===== src/rtl/alu_pkg.sv =====
// Shared opcode constants, FSM state encoding and opcode classification
// for the sequential ALU and its combinational core.
package alu_pkg;

   localparam logic [3:0] OP_ADD_C  = 4'b0000;
   localparam logic [3:0] OP_ADD    = 4'b0001;
   localparam logic [3:0] OP_SUB    = 4'b0010;
   localparam logic [3:0] OP_DEC_C  = 4'b0011;
   localparam logic [3:0] OP_AND    = 4'b0100;
   localparam logic [3:0] OP_OR     = 4'b0101;
   localparam logic [3:0] OP_XOR    = 4'b0110;
   localparam logic [3:0] OP_NOT    = 4'b0111;
   localparam logic [3:0] OP_SHR    = 4'b1000;
   localparam logic [3:0] OP_SHL    = 4'b1001;
   localparam logic [3:0] OP_ROR    = 4'b1010;
   localparam logic [3:0] OP_ROL    = 4'b1011;
   localparam logic [3:0] OP_ASR    = 4'b1100;
   localparam logic [3:0] OP_SHL0   = 4'b1101;
   localparam logic [3:0] OP_PASS_A = 4'b1110;
   localparam logic [3:0] OP_PASS_B = 4'b1111;

   typedef enum logic [1:0] {
      IDLE,
      EXEC,
      SHIFT,
      DONE
   } state_t;

   // Shift/rotate opcodes iterate one position per cycle; pass A/B share
   // the sel[3]=1 half of the map but complete in a single EXEC cycle.
   function automatic logic is_shift_op(input logic [3:0] sel);
      return sel[3] && (sel[3:1] != 3'b111);
   endfunction

endpackage


===== src/rtl/alu_core_n.sv =====
// Combinational WIDTH-bit datapath: add/subtract family, bitwise logic,
// single-position shift/rotate and operand pass-through.
module alu_core_n
   import alu_pkg::*;
#(
   parameter int WIDTH = 8
) (
   input  logic [WIDTH-1:0] a,
   input  logic [WIDTH-1:0] b,
   input  logic             cin,
   input  logic [3:0]       sel,
   output logic [WIDTH-1:0] result,
   output logic             cout,
   output logic             ovf
);

   logic [WIDTH-1:0] addend;
   logic [WIDTH:0]   sum;
   logic             arith_ovf;

   // All four arithmetic ops are A + addend + cin with a different addend.
   always_comb begin
      addend = '0;
      case (sel[1:0])
         2'b00:   addend = '0;
         2'b01:   addend = b;
         2'b10:   addend = ~b;
         default: addend = '1;
      endcase
   end

   assign sum       = {1'b0, a} + {1'b0, addend} + {{WIDTH{1'b0}}, cin};
   assign arith_ovf = (a[WIDTH-1] == addend[WIDTH-1]) && (sum[WIDTH-1] != a[WIDTH-1]);

   always_comb begin
      result = '0;
      cout   = 1'b0;
      ovf    = 1'b0;
      case (sel)
         OP_ADD_C, OP_ADD, OP_SUB, OP_DEC_C: begin
            result = sum[WIDTH-1:0];
            cout   = sum[WIDTH];
            ovf    = arith_ovf;
         end
         OP_AND:  result = a & b;
         OP_OR:   result = a | b;
         OP_XOR:  result = a ^ b;
         OP_NOT:  result = ~a;
         OP_SHR: begin
            result = {cin, a[WIDTH-1:1]};
            cout   = a[0];
         end
         OP_SHL: begin
            result = {a[WIDTH-2:0], cin};
            cout   = a[WIDTH-1];
         end
         OP_ROR: begin
            result = {a[0], a[WIDTH-1:1]};
            cout   = a[0];
         end
         OP_ROL: begin
            result = {a[WIDTH-2:0], a[WIDTH-1]};
            cout   = a[WIDTH-1];
         end
         OP_ASR: begin
            result = {a[WIDTH-1], a[WIDTH-1:1]};
            cout   = a[0];
         end
         OP_SHL0: begin
            result = {a[WIDTH-2:0], 1'b0};
            cout   = a[WIDTH-1];
         end
         OP_PASS_A: result = a;
         default:   result = b;
      endcase
   end

endmodule


===== src/rtl/alu_seq_n.sv =====
// Sequential ALU: captures a request, runs it through the core once (or once
// per shift position), then publishes result and flags with a done pulse.
module alu_seq_n
   import alu_pkg::*;
#(
   parameter  int WIDTH   = 8,
   localparam int SHAMT_W = $clog2(WIDTH)
) (
   input  logic               clk,
   input  logic               rst_n,
   input  logic               start,
   input  logic [WIDTH-1:0]   a,
   input  logic [WIDTH-1:0]   b,
   input  logic               cin,
   input  logic [3:0]         sel,
   input  logic [SHAMT_W-1:0] shamt,
   output logic [WIDTH-1:0]   result,
   output logic               cout,
   output logic               ovf,
   output logic               zero,
   output logic               busy,
   output logic               done
);

   state_t             state;
   logic [WIDTH-1:0]   work;
   logic [WIDTH-1:0]   op_b;
   logic               op_cin;
   logic [3:0]         op_sel;
   logic [SHAMT_W-1:0] count;
   logic               pend_cout;
   logic               pend_ovf;

   logic [WIDTH-1:0]   core_result;
   logic               core_cout;
   logic               core_ovf;

   // The working register doubles as operand A, so one core serves both the
   // single-cycle ops and every step of a multi-cycle shift.
   alu_core_n #(
      .WIDTH(WIDTH)
   ) u_core (
      .a      (work),
      .b      (op_b),
      .cin    (op_cin),
      .sel    (op_sel),
      .result (core_result),
      .cout   (core_cout),
      .ovf    (core_ovf)
   );

   // busy stays high through the done cycle, which is spent in IDLE, so a
   // start seen there is rejected by the busy check rather than by state.
   always_ff @(posedge clk or negedge rst_n) begin
      if (!rst_n) begin
         state     <= IDLE;
         work      <= '0;
         op_b      <= '0;
         op_cin    <= 1'b0;
         op_sel    <= '0;
         count     <= '0;
         pend_cout <= 1'b0;
         pend_ovf  <= 1'b0;
         result    <= '0;
         cout      <= 1'b0;
         ovf       <= 1'b0;
         zero      <= 1'b1;
         busy      <= 1'b0;
         done      <= 1'b0;
      end else begin
         done <= 1'b0;
         case (state)
            IDLE: begin
               if (busy) begin
                  busy <= 1'b0;
               end else if (start) begin
                  work      <= a;
                  op_b      <= b;
                  op_cin    <= cin;
                  op_sel    <= sel;
                  count     <= shamt;
                  pend_cout <= 1'b0;
                  pend_ovf  <= 1'b0;
                  busy      <= 1'b1;
                  state     <= is_shift_op(sel) ? SHIFT : EXEC;
               end
            end
            EXEC: begin
               work      <= core_result;
               pend_cout <= core_cout;
               pend_ovf  <= core_ovf;
               state     <= DONE;
            end
            SHIFT: begin
               // A zero distance still spends one cycle here and leaves A untouched.
               if (count == '0) begin
                  pend_cout <= 1'b0;
                  state     <= DONE;
               end else begin
                  work      <= core_result;
                  pend_cout <= core_cout;
                  count     <= count - SHAMT_W'(1);
                  if (count == SHAMT_W'(1)) begin
                     state <= DONE;
                  end
               end
            end
            DONE: begin
               result <= work;
               cout   <= pend_cout;
               ovf    <= pend_ovf;
               zero   <= (work == '0);
               done   <= 1'b1;
               state  <= IDLE;
            end
            default: state <= IDLE;
         endcase
      end
   end

endmodule


===== config.mk =====
export PLATFORM = ihp-sg13g2
export DESIGN_NAME = alu_seq_n
export DESIGN_NICKNAME = d
export VERILOG_FILES = /design/src/rtl/alu_pkg.sv /design/src/rtl/alu_core_n.sv /design/src/rtl/alu_seq_n.sv
export SDC_FILE = /design/constraint.sdc
export NUM_CORES = 1
export LEC_CHECK = 0
export BUFFER_PORTS_ARGS = -buffer_cell sg13g2_buf_2
export CORE_ASPECT_RATIO = 2
export CORE_UTILIZATION = 60
export DETAILED_ROUTE_END_ITERATION = 8
export GPL_ROUTABILITY_DRIVEN = 0
export PLACE_DENSITY = 0.84
export RECOVER_POWER = 25
export SETUP_SLACK_MARGIN = 0.1
export SYNTH_ARGS = -nofsm -noshare
export SYNTH_HDL_FRONTEND = slang
export SYNTH_SLANG_ARGS = --single-unit

===== constraint.sdc =====
create_clock -name clk -period 1.73 [get_ports clk]
set_input_delay 0.0865 -clock clk [delete_from_list [all_inputs] [get_ports clk]]
set_output_delay 0.0865 -clock clk [all_outputs]
set_load 0.01 [all_outputs]

===== ihp-sg13g2_excerpts/config.mk =====
# Some lines of ihp-sg13g2/config.mk
# The design's config.mk overrides what is set with ?=.
export DONT_USE_CELLS += \
sg13g2_lgcp_1 \
sg13g2_sighold \
sg13g2_slgcp_1 \
sg13g2_dfrbp_2
export CORE_MARGIN ?= 17.5
export PLACE_DENSITY ?= 0.65
export MIN_ROUTING_LAYER    ?= Metal2
export MAX_ROUTING_LAYER    ?= Metal5

===== ihp-sg13g2_excerpts/tech.lef =====
# Some lines of ihp-sg13g2/lef/sg13g2_tech.lef
LAYER Metal1
  TYPE ROUTING ;
  DIRECTION HORIZONTAL ;
  PITCH 0.42 ;
  WIDTH 0.16 ;
END Metal1
LAYER Metal2
  TYPE ROUTING ;
  DIRECTION VERTICAL ;
  PITCH 0.48 ;
  WIDTH 0.20 ;
END Metal2
LAYER Metal3
  TYPE ROUTING ;
  DIRECTION HORIZONTAL ;
  PITCH 0.42 ;
  WIDTH 0.20 ;
END Metal3
LAYER Metal4
  TYPE ROUTING ;
  DIRECTION VERTICAL ;
  PITCH 0.48 ;
  WIDTH 0.20 ;
END Metal4
LAYER Metal5
  TYPE ROUTING ;
  DIRECTION HORIZONTAL ;
  PITCH 0.42 ;
  WIDTH 0.20 ;
END Metal5
# Some lines of ihp-sg13g2/lef/sg13g2_stdcell.lef
SITE CoreSite
  CLASS CORE ;
  SIZE 0.48 BY 3.78 ;
END CoreSite

===== ihp-sg13g2_excerpts/setRC.tcl =====
# Some lines of ihp-sg13g2/setRC.tcl
# kohm/um and pF/um, for estimates until the routed wires are extracted.
set_layer_rc -layer Metal2 -resistance 2.53519E-03 -capacitance 1.69121E-04
set_layer_rc -layer Metal3 -resistance 1.54329E-03 -capacitance 1.82832E-04
set_layer_rc -layer Metal4 -resistance 6.31424E-04 -capacitance 1.66454E-04
set_layer_rc -layer Metal5 -resistance 6.84051E-04 -capacitance 8.57431E-05
set_wire_rc -signal -resistance 2.07259E-03 -capacitance 1.73072E-04
set_wire_rc -clock -resistance 2.48603E-03 -capacitance 1.44812E-04

===== ihp-sg13g2_excerpts/cells.lib =====
/* An excerpt, not the whole library; the values are those that the flow read. It holds, for a
   selection of cell families, the type with the most instances after synthesis. It also covers part
   of the worst setup path after layout. Some of that path's arcs have their delay table, in full.
   Further tables are examples, with their first few index points only. Everything else is left out.
   */
/* ihp-sg13g2/lib/sg13g2_stdcell_typ_1p20V_25C.lib */
library (sg13g2_stdcell_typ_1p20V_25C) {
  delay_model : table_lookup;
  capacitive_load_unit (1,pf);
  leakage_power_unit : "1pW";
  time_unit : "1ns";
  voltage_unit : "1V";
  input_threshold_pct_fall : 50;
  input_threshold_pct_rise : 50;
  nom_temperature : 25;
  nom_voltage : 1.2;
  output_threshold_pct_fall : 50;
  output_threshold_pct_rise : 50;
  slew_lower_threshold_pct_fall : 20;
  slew_lower_threshold_pct_rise : 20;
  slew_upper_threshold_pct_fall : 80;
  slew_upper_threshold_pct_rise : 80;
  operating_conditions (sg13g2_stdcell_typ_1p20V_25C) {
    process : 1;
    temperature : 25;
    voltage : 1.2;
  }
  lu_table_template (TIMING_DELAY_7x7ds1) {
    variable_1 : input_net_transition;
    variable_2 : total_output_net_capacitance;
  }
  power_lut_template (passive_POWER_7x1ds1) {
    variable_1 : input_transition_time;
  }
  cell (sg13g2_a21oi_1) {
    area : 9.072;
    cell_leakage_power : 114.477;
    pin (Y) {
      direction : "output";
      function : "!((A1*A2)+B1)";
      timing () {
        related_pin : "A1";
        timing_sense : negative_unate;
        timing_type : combinational;
        cell_rise (TIMING_DELAY_7x7ds1) {
          index_1 ("0.0186, 0.0966, 0.174, 0.3294, 0.6408, 1.263, 2.5074");
          index_2 ("0.001, 0.0234, 0.039, 0.0648, 0.108, 0.18, 0.3");
          values ( \
            "0.0469102, 0.178703, 0.268736, 0.417645, 0.666346, 1.08112, 1.77306", \
            "0.0726478, 0.211162, 0.301619, 0.450773, 0.700058, 1.11469, 1.80719", \
            "0.0867366, 0.238452, 0.33006, 0.479457, 0.728737, 1.14493, 1.8359", \
            "0.104241, 0.286579, 0.384197, 0.536899, 0.787412, 1.20277, 1.8944", \
            "0.123357, 0.362764, 0.476565, 0.644055, 0.90416, 1.32262, 2.015", \
            "0.142695, 0.469674, 0.613915, 0.814119, 1.10644, 1.5496, 2.25152", \
            "0.167298, 0.610371, 0.806202, 1.06678, 1.42268, 1.93598, 2.69387" \
          );
        }
      }
    }
    pin (A1) {
      direction : "input";
      capacitance : 0.00301392;
      rise_capacitance : 0.00298592;
      fall_capacitance : 0.00304192;
    }
    pin (A2) {
      direction : "input";
      capacitance : 0.00304949;
      rise_capacitance : 0.00309582;
      fall_capacitance : 0.00300316;
    }
    pin (B1) {
      direction : "input";
      capacitance : 0.00287829;
      rise_capacitance : 0.0029488;
      fall_capacitance : 0.00280779;
    }
  }
  cell (sg13g2_dfrbpq_1) {
    area : 48.9888;
    cell_leakage_power : 510.516;
    pin (Q) {
      direction : "output";
      function : "IQ";
    }
    pin (CLK) {
      direction : "input";
      capacitance : 0.00276968;
      rise_capacitance : 0.00296935;
      fall_capacitance : 0.00253673;
      internal_power () {
        rise_power (passive_POWER_7x1ds1) {
          index_1 ("0.0186, 0.0966");
          values ( \
            "0.0110468, 0.0106605" \
          );
        }
      }
    }
    pin (D) {
      direction : "input";
      capacitance : 0.00141962;
      rise_capacitance : 0.00140953;
      fall_capacitance : 0.00142972;
    }
    pin (RESET_B) {
      direction : "input";
      capacitance : 0.00508666;
      rise_capacitance : 0.00509659;
      fall_capacitance : 0.00507838;
    }
    ff (IQ,IQN) {
      clear : "RESET_B'";
      clocked_on : "CLK";
      next_state : "D";
    }
  }
  cell (sg13g2_nand2_1) {
    area : 7.2576;
    cell_leakage_power : 81.2456;
    pin (Y) {
      direction : "output";
      function : "!(A*B)";
    }
    pin (A) {
      direction : "input";
      capacitance : 0.00288593;
      rise_capacitance : 0.00292764;
      fall_capacitance : 0.00284422;
    }
    pin (B) {
      direction : "input";
      capacitance : 0.00297812;
      rise_capacitance : 0.00309603;
      fall_capacitance : 0.0028602;
    }
  }
  cell (sg13g2_nand4_1) {
    area : 10.8864;
    pin (Y) {
      direction : "output";
      function : "!(A*B*C*D)";
      timing () {
        related_pin : "C";
        timing_sense : negative_unate;
        timing_type : combinational;
        cell_fall (TIMING_DELAY_7x7ds1) {
          index_1 ("0.0186, 0.0966, 0.174, 0.3294, 0.6408, 1.263, 2.5074");
          index_2 ("0.001, 0.0234, 0.039, 0.0648, 0.108, 0.18, 0.3");
          values ( \
            "0.0791897, 0.257114, 0.379621, 0.581898, 0.920276, 1.48483, 2.42468", \
            "0.10484, 0.287102, 0.410026, 0.612881, 0.951772, 1.51633, 2.45636", \
            "0.122763, 0.31317, 0.436788, 0.639716, 0.978718, 1.5433, 2.48382", \
            "0.149237, 0.359991, 0.487556, 0.692292, 1.03187, 1.59691, 2.53813", \
            "0.184844, 0.43981, 0.57861, 0.793643, 1.13878, 1.70466, 2.64554", \
            "0.231357, 0.56474, 0.728882, 0.968928, 1.3381, 1.91894, 2.86522", \
            "0.305536, 0.750595, 0.96008, 1.24848, 1.67121, 2.30329, 3.28792" \
          );
        }
      }
    }
    pin (A) {
      direction : "input";
      capacitance : 0.00287103;
      rise_capacitance : 0.00290247;
      fall_capacitance : 0.00283958;
    }
    pin (B) {
      direction : "input";
      capacitance : 0.00301034;
      rise_capacitance : 0.00310698;
      fall_capacitance : 0.00291369;
    }
    pin (C) {
      direction : "input";
      capacitance : 0.00302907;
      rise_capacitance : 0.00313842;
      fall_capacitance : 0.00291972;
    }
    pin (D) {
      direction : "input";
      capacitance : 0.00299934;
      rise_capacitance : 0.00312127;
      fall_capacitance : 0.00287742;
    }
  }
  cell (sg13g2_o21ai_1) {
    area : 9.072;
    cell_leakage_power : 126.64;
    pin (Y) {
      direction : "output";
      function : "!((A1+A2)*B1)";
    }
    pin (A1) {
      direction : "input";
      capacitance : 0.00337155;
      rise_capacitance : 0.00346418;
      fall_capacitance : 0.00327892;
    }
    pin (A2) {
      direction : "input";
      capacitance : 0.0033406;
      rise_capacitance : 0.00352754;
      fall_capacitance : 0.00315366;
    }
    pin (B1) {
      direction : "input";
      capacitance : 0.00320963;
      rise_capacitance : 0.00329962;
      fall_capacitance : 0.00311964;
    }
  }
}

# --- Cells and area after synthesis, for the excerpt's cell types ---
synth_cells_by_type:
  columns: ["cell_type", "count", "area_um2"]
  rows:
  - ["o21ai_1", 60, 544.3]
  - ["dfrbpq_1", 41, 2008.5]
  - ["nand2_1", 37, 268.5]
  - ["a21oi_1", 25, 226.8]
  - ["nand4_1", 6, 65.3]
  - ["types not in the excerpt (29)", 250, 2770.1]
  - ["all cells", 419, 5883.6]

# --- Slew, load and delay along the final worst setup path ---
# With extracted wires. A load is pins plus wire; the timer also models wire resistance, so a delay can differ from the table's value at that load.
layout_path_start:
  path_kind: "reg-to-reg"
  launch_clock_arrival_ns: 0.2323
layout_path_arcs:
  columns: ["cell_type", "pins", "edge_in_out", "wire_delay_in_ns", "in_slew_ns", "load_cap_pF", "arc_delay_ns", "t_out_ns"]
  rows:
  - ["dfrbpq_1", "CLK -> Q", "rise -> fall", 0.0000, 0.0420, 0.0319, 0.2390, 0.4713]
  - ["buf_1", "A -> X", "fall -> fall", 0.0004, 0.1034, 0.0223, 0.1410, 0.6127]
  - ["nor2b_1", "B_N -> Y", "fall -> fall", 0.0002, 0.0780, 0.0040, 0.0917, 0.7046]
  - ["o21ai_1", "A2 -> Y", "fall -> rise", 0.0000, 0.0344, 0.0140, 0.1566, 0.8613]
  - ["nand4_1", "C -> Y", "rise -> fall", 0.0001, 0.1681, 0.0097, 0.1953, 1.0567]
  - ["a22oi_1", "B1 -> Y", "fall -> rise", 0.0001, 0.1498, 0.0158, 0.1992, 1.2560]
  - ["o21ai_1", "A2 -> Y", "rise -> fall", 0.0003, 0.1765, 0.0147, 0.1505, 1.4068]
  - ["buf_1", "A -> X", "fall -> fall", 0.0001, 0.1132, 0.0044, 0.0983, 1.5052]
  - ["a21oi_1", "A1 -> Y", "fall -> rise", 0.0000, 0.0265, 0.0072, 0.0858, 1.5911]
  - ["o21ai_1", "A2 -> Y", "rise -> fall", 0.0001, 0.0831, 0.0065, 0.0839, 1.6751]
layout_capture:
  t_arrival_ns: 1.6752
  required_ns: 1.8485
  slack_ns: 0.1733

==> impl_results.md <==
- Outcome: completed
- FMAX: between 600 and 700 MHz
- Area of the die: 18400 um2
- Worst setup EP type: register
- Initial antenna violation count: 0
- CTS root buffer: buf_4
- Critical Path RT: about 1.9 ns
- Via count: between 3000 and 4000
- Crit path launch type: register
- Vias in the first global route: 3107
- Clock latency on the worst-skew pair: between 0.2 and 0.25 ns
- Number of I/O pins: 40
- Post-DP HPWL: roughly 11000 um
- Ranking of synthesized cells by area: dfrbpq_1 34%, o21ai_1 9.3%, mux2_1 7.1%, nand2_1 4.6%, a21oi_1 3.9%
- Flop-to-flop setup slack: 0.17 ns
- FF+latch area: 2010 um2
- Pre-antenna DRT Iters: 5
- Multi-input logic area: between 3000 and 4000 um2
- Die X: ~110 um
- WP depth: 9
- Relative slew margins: 0.839
- Metal2 Wirelength: 7200 um
- Area grow syn2layout: 10.4%
- Critical path's largest stage delay: 0.24 ns
- Max-fanout violation count: 0
- Clock Tree Buf Depth: 2
- Hold Startpoint: shamt[1]
- Routed len/inst: between 20 and 30 um
- Crit path DAT: 1.68 ns
- Grt total ovfl: 0
- Xor/xnor share of the synthesized area: 0.0345
- Most used flip-flop cell after synthesis: dfrbpq_1
- Clock sinks: 41
- Max Fanout on Critical Path: 7
- Buffers on Ports: 39
- Initial core utilization: 0.621
- Share of layout cells above drive strength 1: 0.143
- R2r startpoint: op_b[2]
- Unrepaired setup endpoints after global routing: no
- Worst-case reg-to-reg path depth: 9
- Simple logic cell fraction of the synthesized area: 0.228
- R2R Path End: work[7]
- Synth Net Count: 446
- Compound-gate portion of the synthesized area: 0.211
- Largest net degree at the start of global routing: 9
- DP Cell Count: about 470
- Diodes inserted: 0
- DRT Wirelength: 13900 um
- Final ANT Viol Nets: 0
- Final Skew: 0.00743 ns
- Die H: 175 um
- Launch point of the worst path: op_b[2]
- Largest delay share family, worst path: compound AO/OA/AOI/OAI gates
- Final net count: around 520
- Core ar.: between 9000 and 10000 um2
- TAP cells: 0
- Final period util: 0.900
- Register area share after synthesis: 0.341
- Setup CP Type: register to register
- Fin cells: 502
- All-Layer GR Usage: 0.107
- Slew @ Worst Pin: 0.403 ns
- Setup TNS: 0 ns
- Synth area leader: dfrbpq_1
- Reg clk slew, reported paths: 0.05 ns
- FP Rows: 36
- Worst Setup EP: work[7]
- Post-layout min period: around 1.6 ns
- CTS tree: done
- Mux cell area share after synthesis: 0.0845
- Max stage delay cell, worst path: dfrbpq_1
- Slew Viols, Final: 0
- Largest family of logic cells by synthesized area: simple AND/OR/NAND/NOR gates
- CP most frequent cell: o21ai_1
- Top-area cell type share of the netlist area: 0.341
- Fillers: about 500
- CP bufs+invs: 2
- Worst path cell trace: buf_1 -> nor2b_1 -> o21ai_1 -> nand4_1 -> a22oi_1 -> o21ai_1 -> buf_1 -> a21oi_1 -> o21ai_1
- Final Hold Viols: 0
- Num CTS Buffers: 9
- Synth top cells by count: 60 x o21ai_1, 41 x dfrbpq_1, 37 x nand2_1, 25 x a21oi_1, 24 x buf_1
- FF+latch count, synth: 41
- DRC viols: 0
- Length of routed Metal4 wiring: 2310 um
- Length of routed Metal3 wiring: 4340 um
- Synth warn: 1
- Most frequent cell after synthesis: o21ai_1
- Distinct cell type count after synthesis: 34
- Cts hold-fix bufs: 0
- Synthesized area: 5880 um2
- Setup Viol. Count Final: 0
- Hold crit path type: primary input to register
- DRT iter0 DRCs: 424
- H-tree levels: 3
- Post-Syn Area per Cell: 14.0 um2
- Post-Synthesis Cells: 419
- First-pass GRT wire length: 21100 um
- Vias per cell: 7.08
- Maxcap violations: 0
## metal layers
metal,vias to the layer above,global-route usage,part of all wire
Metal5,-,0,0.00036
Metal4,4,0.0283,0.17
Metal3,322,0.114,0.31
Metal2,1559,0.312,0.52
Metal1,1667,-,-
## through the flow
step	hold slack [ns]	setup slack, ns	area (um2)	utilization
CTS	0.0238	0.103	6380	0.674
finish	0.0340	0.173	6500	0.686
global route	0.0137	0.0977	6500	0.686
global placement	0.274	0.144	6190	0.654
detailed placement	0.278	0.0789	6190	0.654
floorplan	0.184	0.318	5880	-
## cell type report
class,count,area share
flip-flops and latches,41,0.310
clock inverters,7,0.00587
repair buffers,109,0.139
multi-input cells,315,0.506
inverters,21,0.0190
clock buffers,9,0.0201
## worst min-delay path: cells and delay by family
kind            cells  cell delay [ns]
compound gates      1             0.04
buf+inv             1             0.06
simple gates        1             0.06
## flip-flops by register name, summed over array words and instances (netlist names), 2 cells and up
| name | count |
|---|---|
| count | 3 |
| work | 8 |
| op_b | 8 |
| result | 8 |
| op_sel | 4 |
| state | 2 |
## worst min-delay path by stage
stage / end / depth (start not counted)
final: count[1] / 3
after global routing: op_cin / 2
after CTS: count[1] / 3
after detailed placement: result[5] / 2
after global placement: result[3] / 2
after floorplan: busy / 0
## kinds of logic after synthesis
family,count (synthesis)
muxes,27
buffers and inverters,63
DFF,41
and+or+nand+nor,152
AOI/OAI and AO/OA,122
xor gates and xnor gates,14
## cell usage in the layout (no fill, tap or decap), drive strengths merged, types with 9 or more instances in the layout
cell type,n
a221oi,14
nand2,37
a21oi,25
dfrbpq,41
inv,28
buf,118
nor3,12
nor2,23
o21ai,60
a22oi,14
nand3,16
nor2b,14
mux2,27
nand2b,15
a21o,9
xnor2,9
## repair_timing
item                                    CTS  global route
hold endpoints to repair                  0             0
endpoints found under the setup margin    2             9
pin swaps                                 1             6
gates cloned                              0             0
setup buffers                             2            10
resized for setup                         1            12
Power is not shown: default switching activity piles up to over one toggle a cycle in this logic, so the estimate is an artifact.
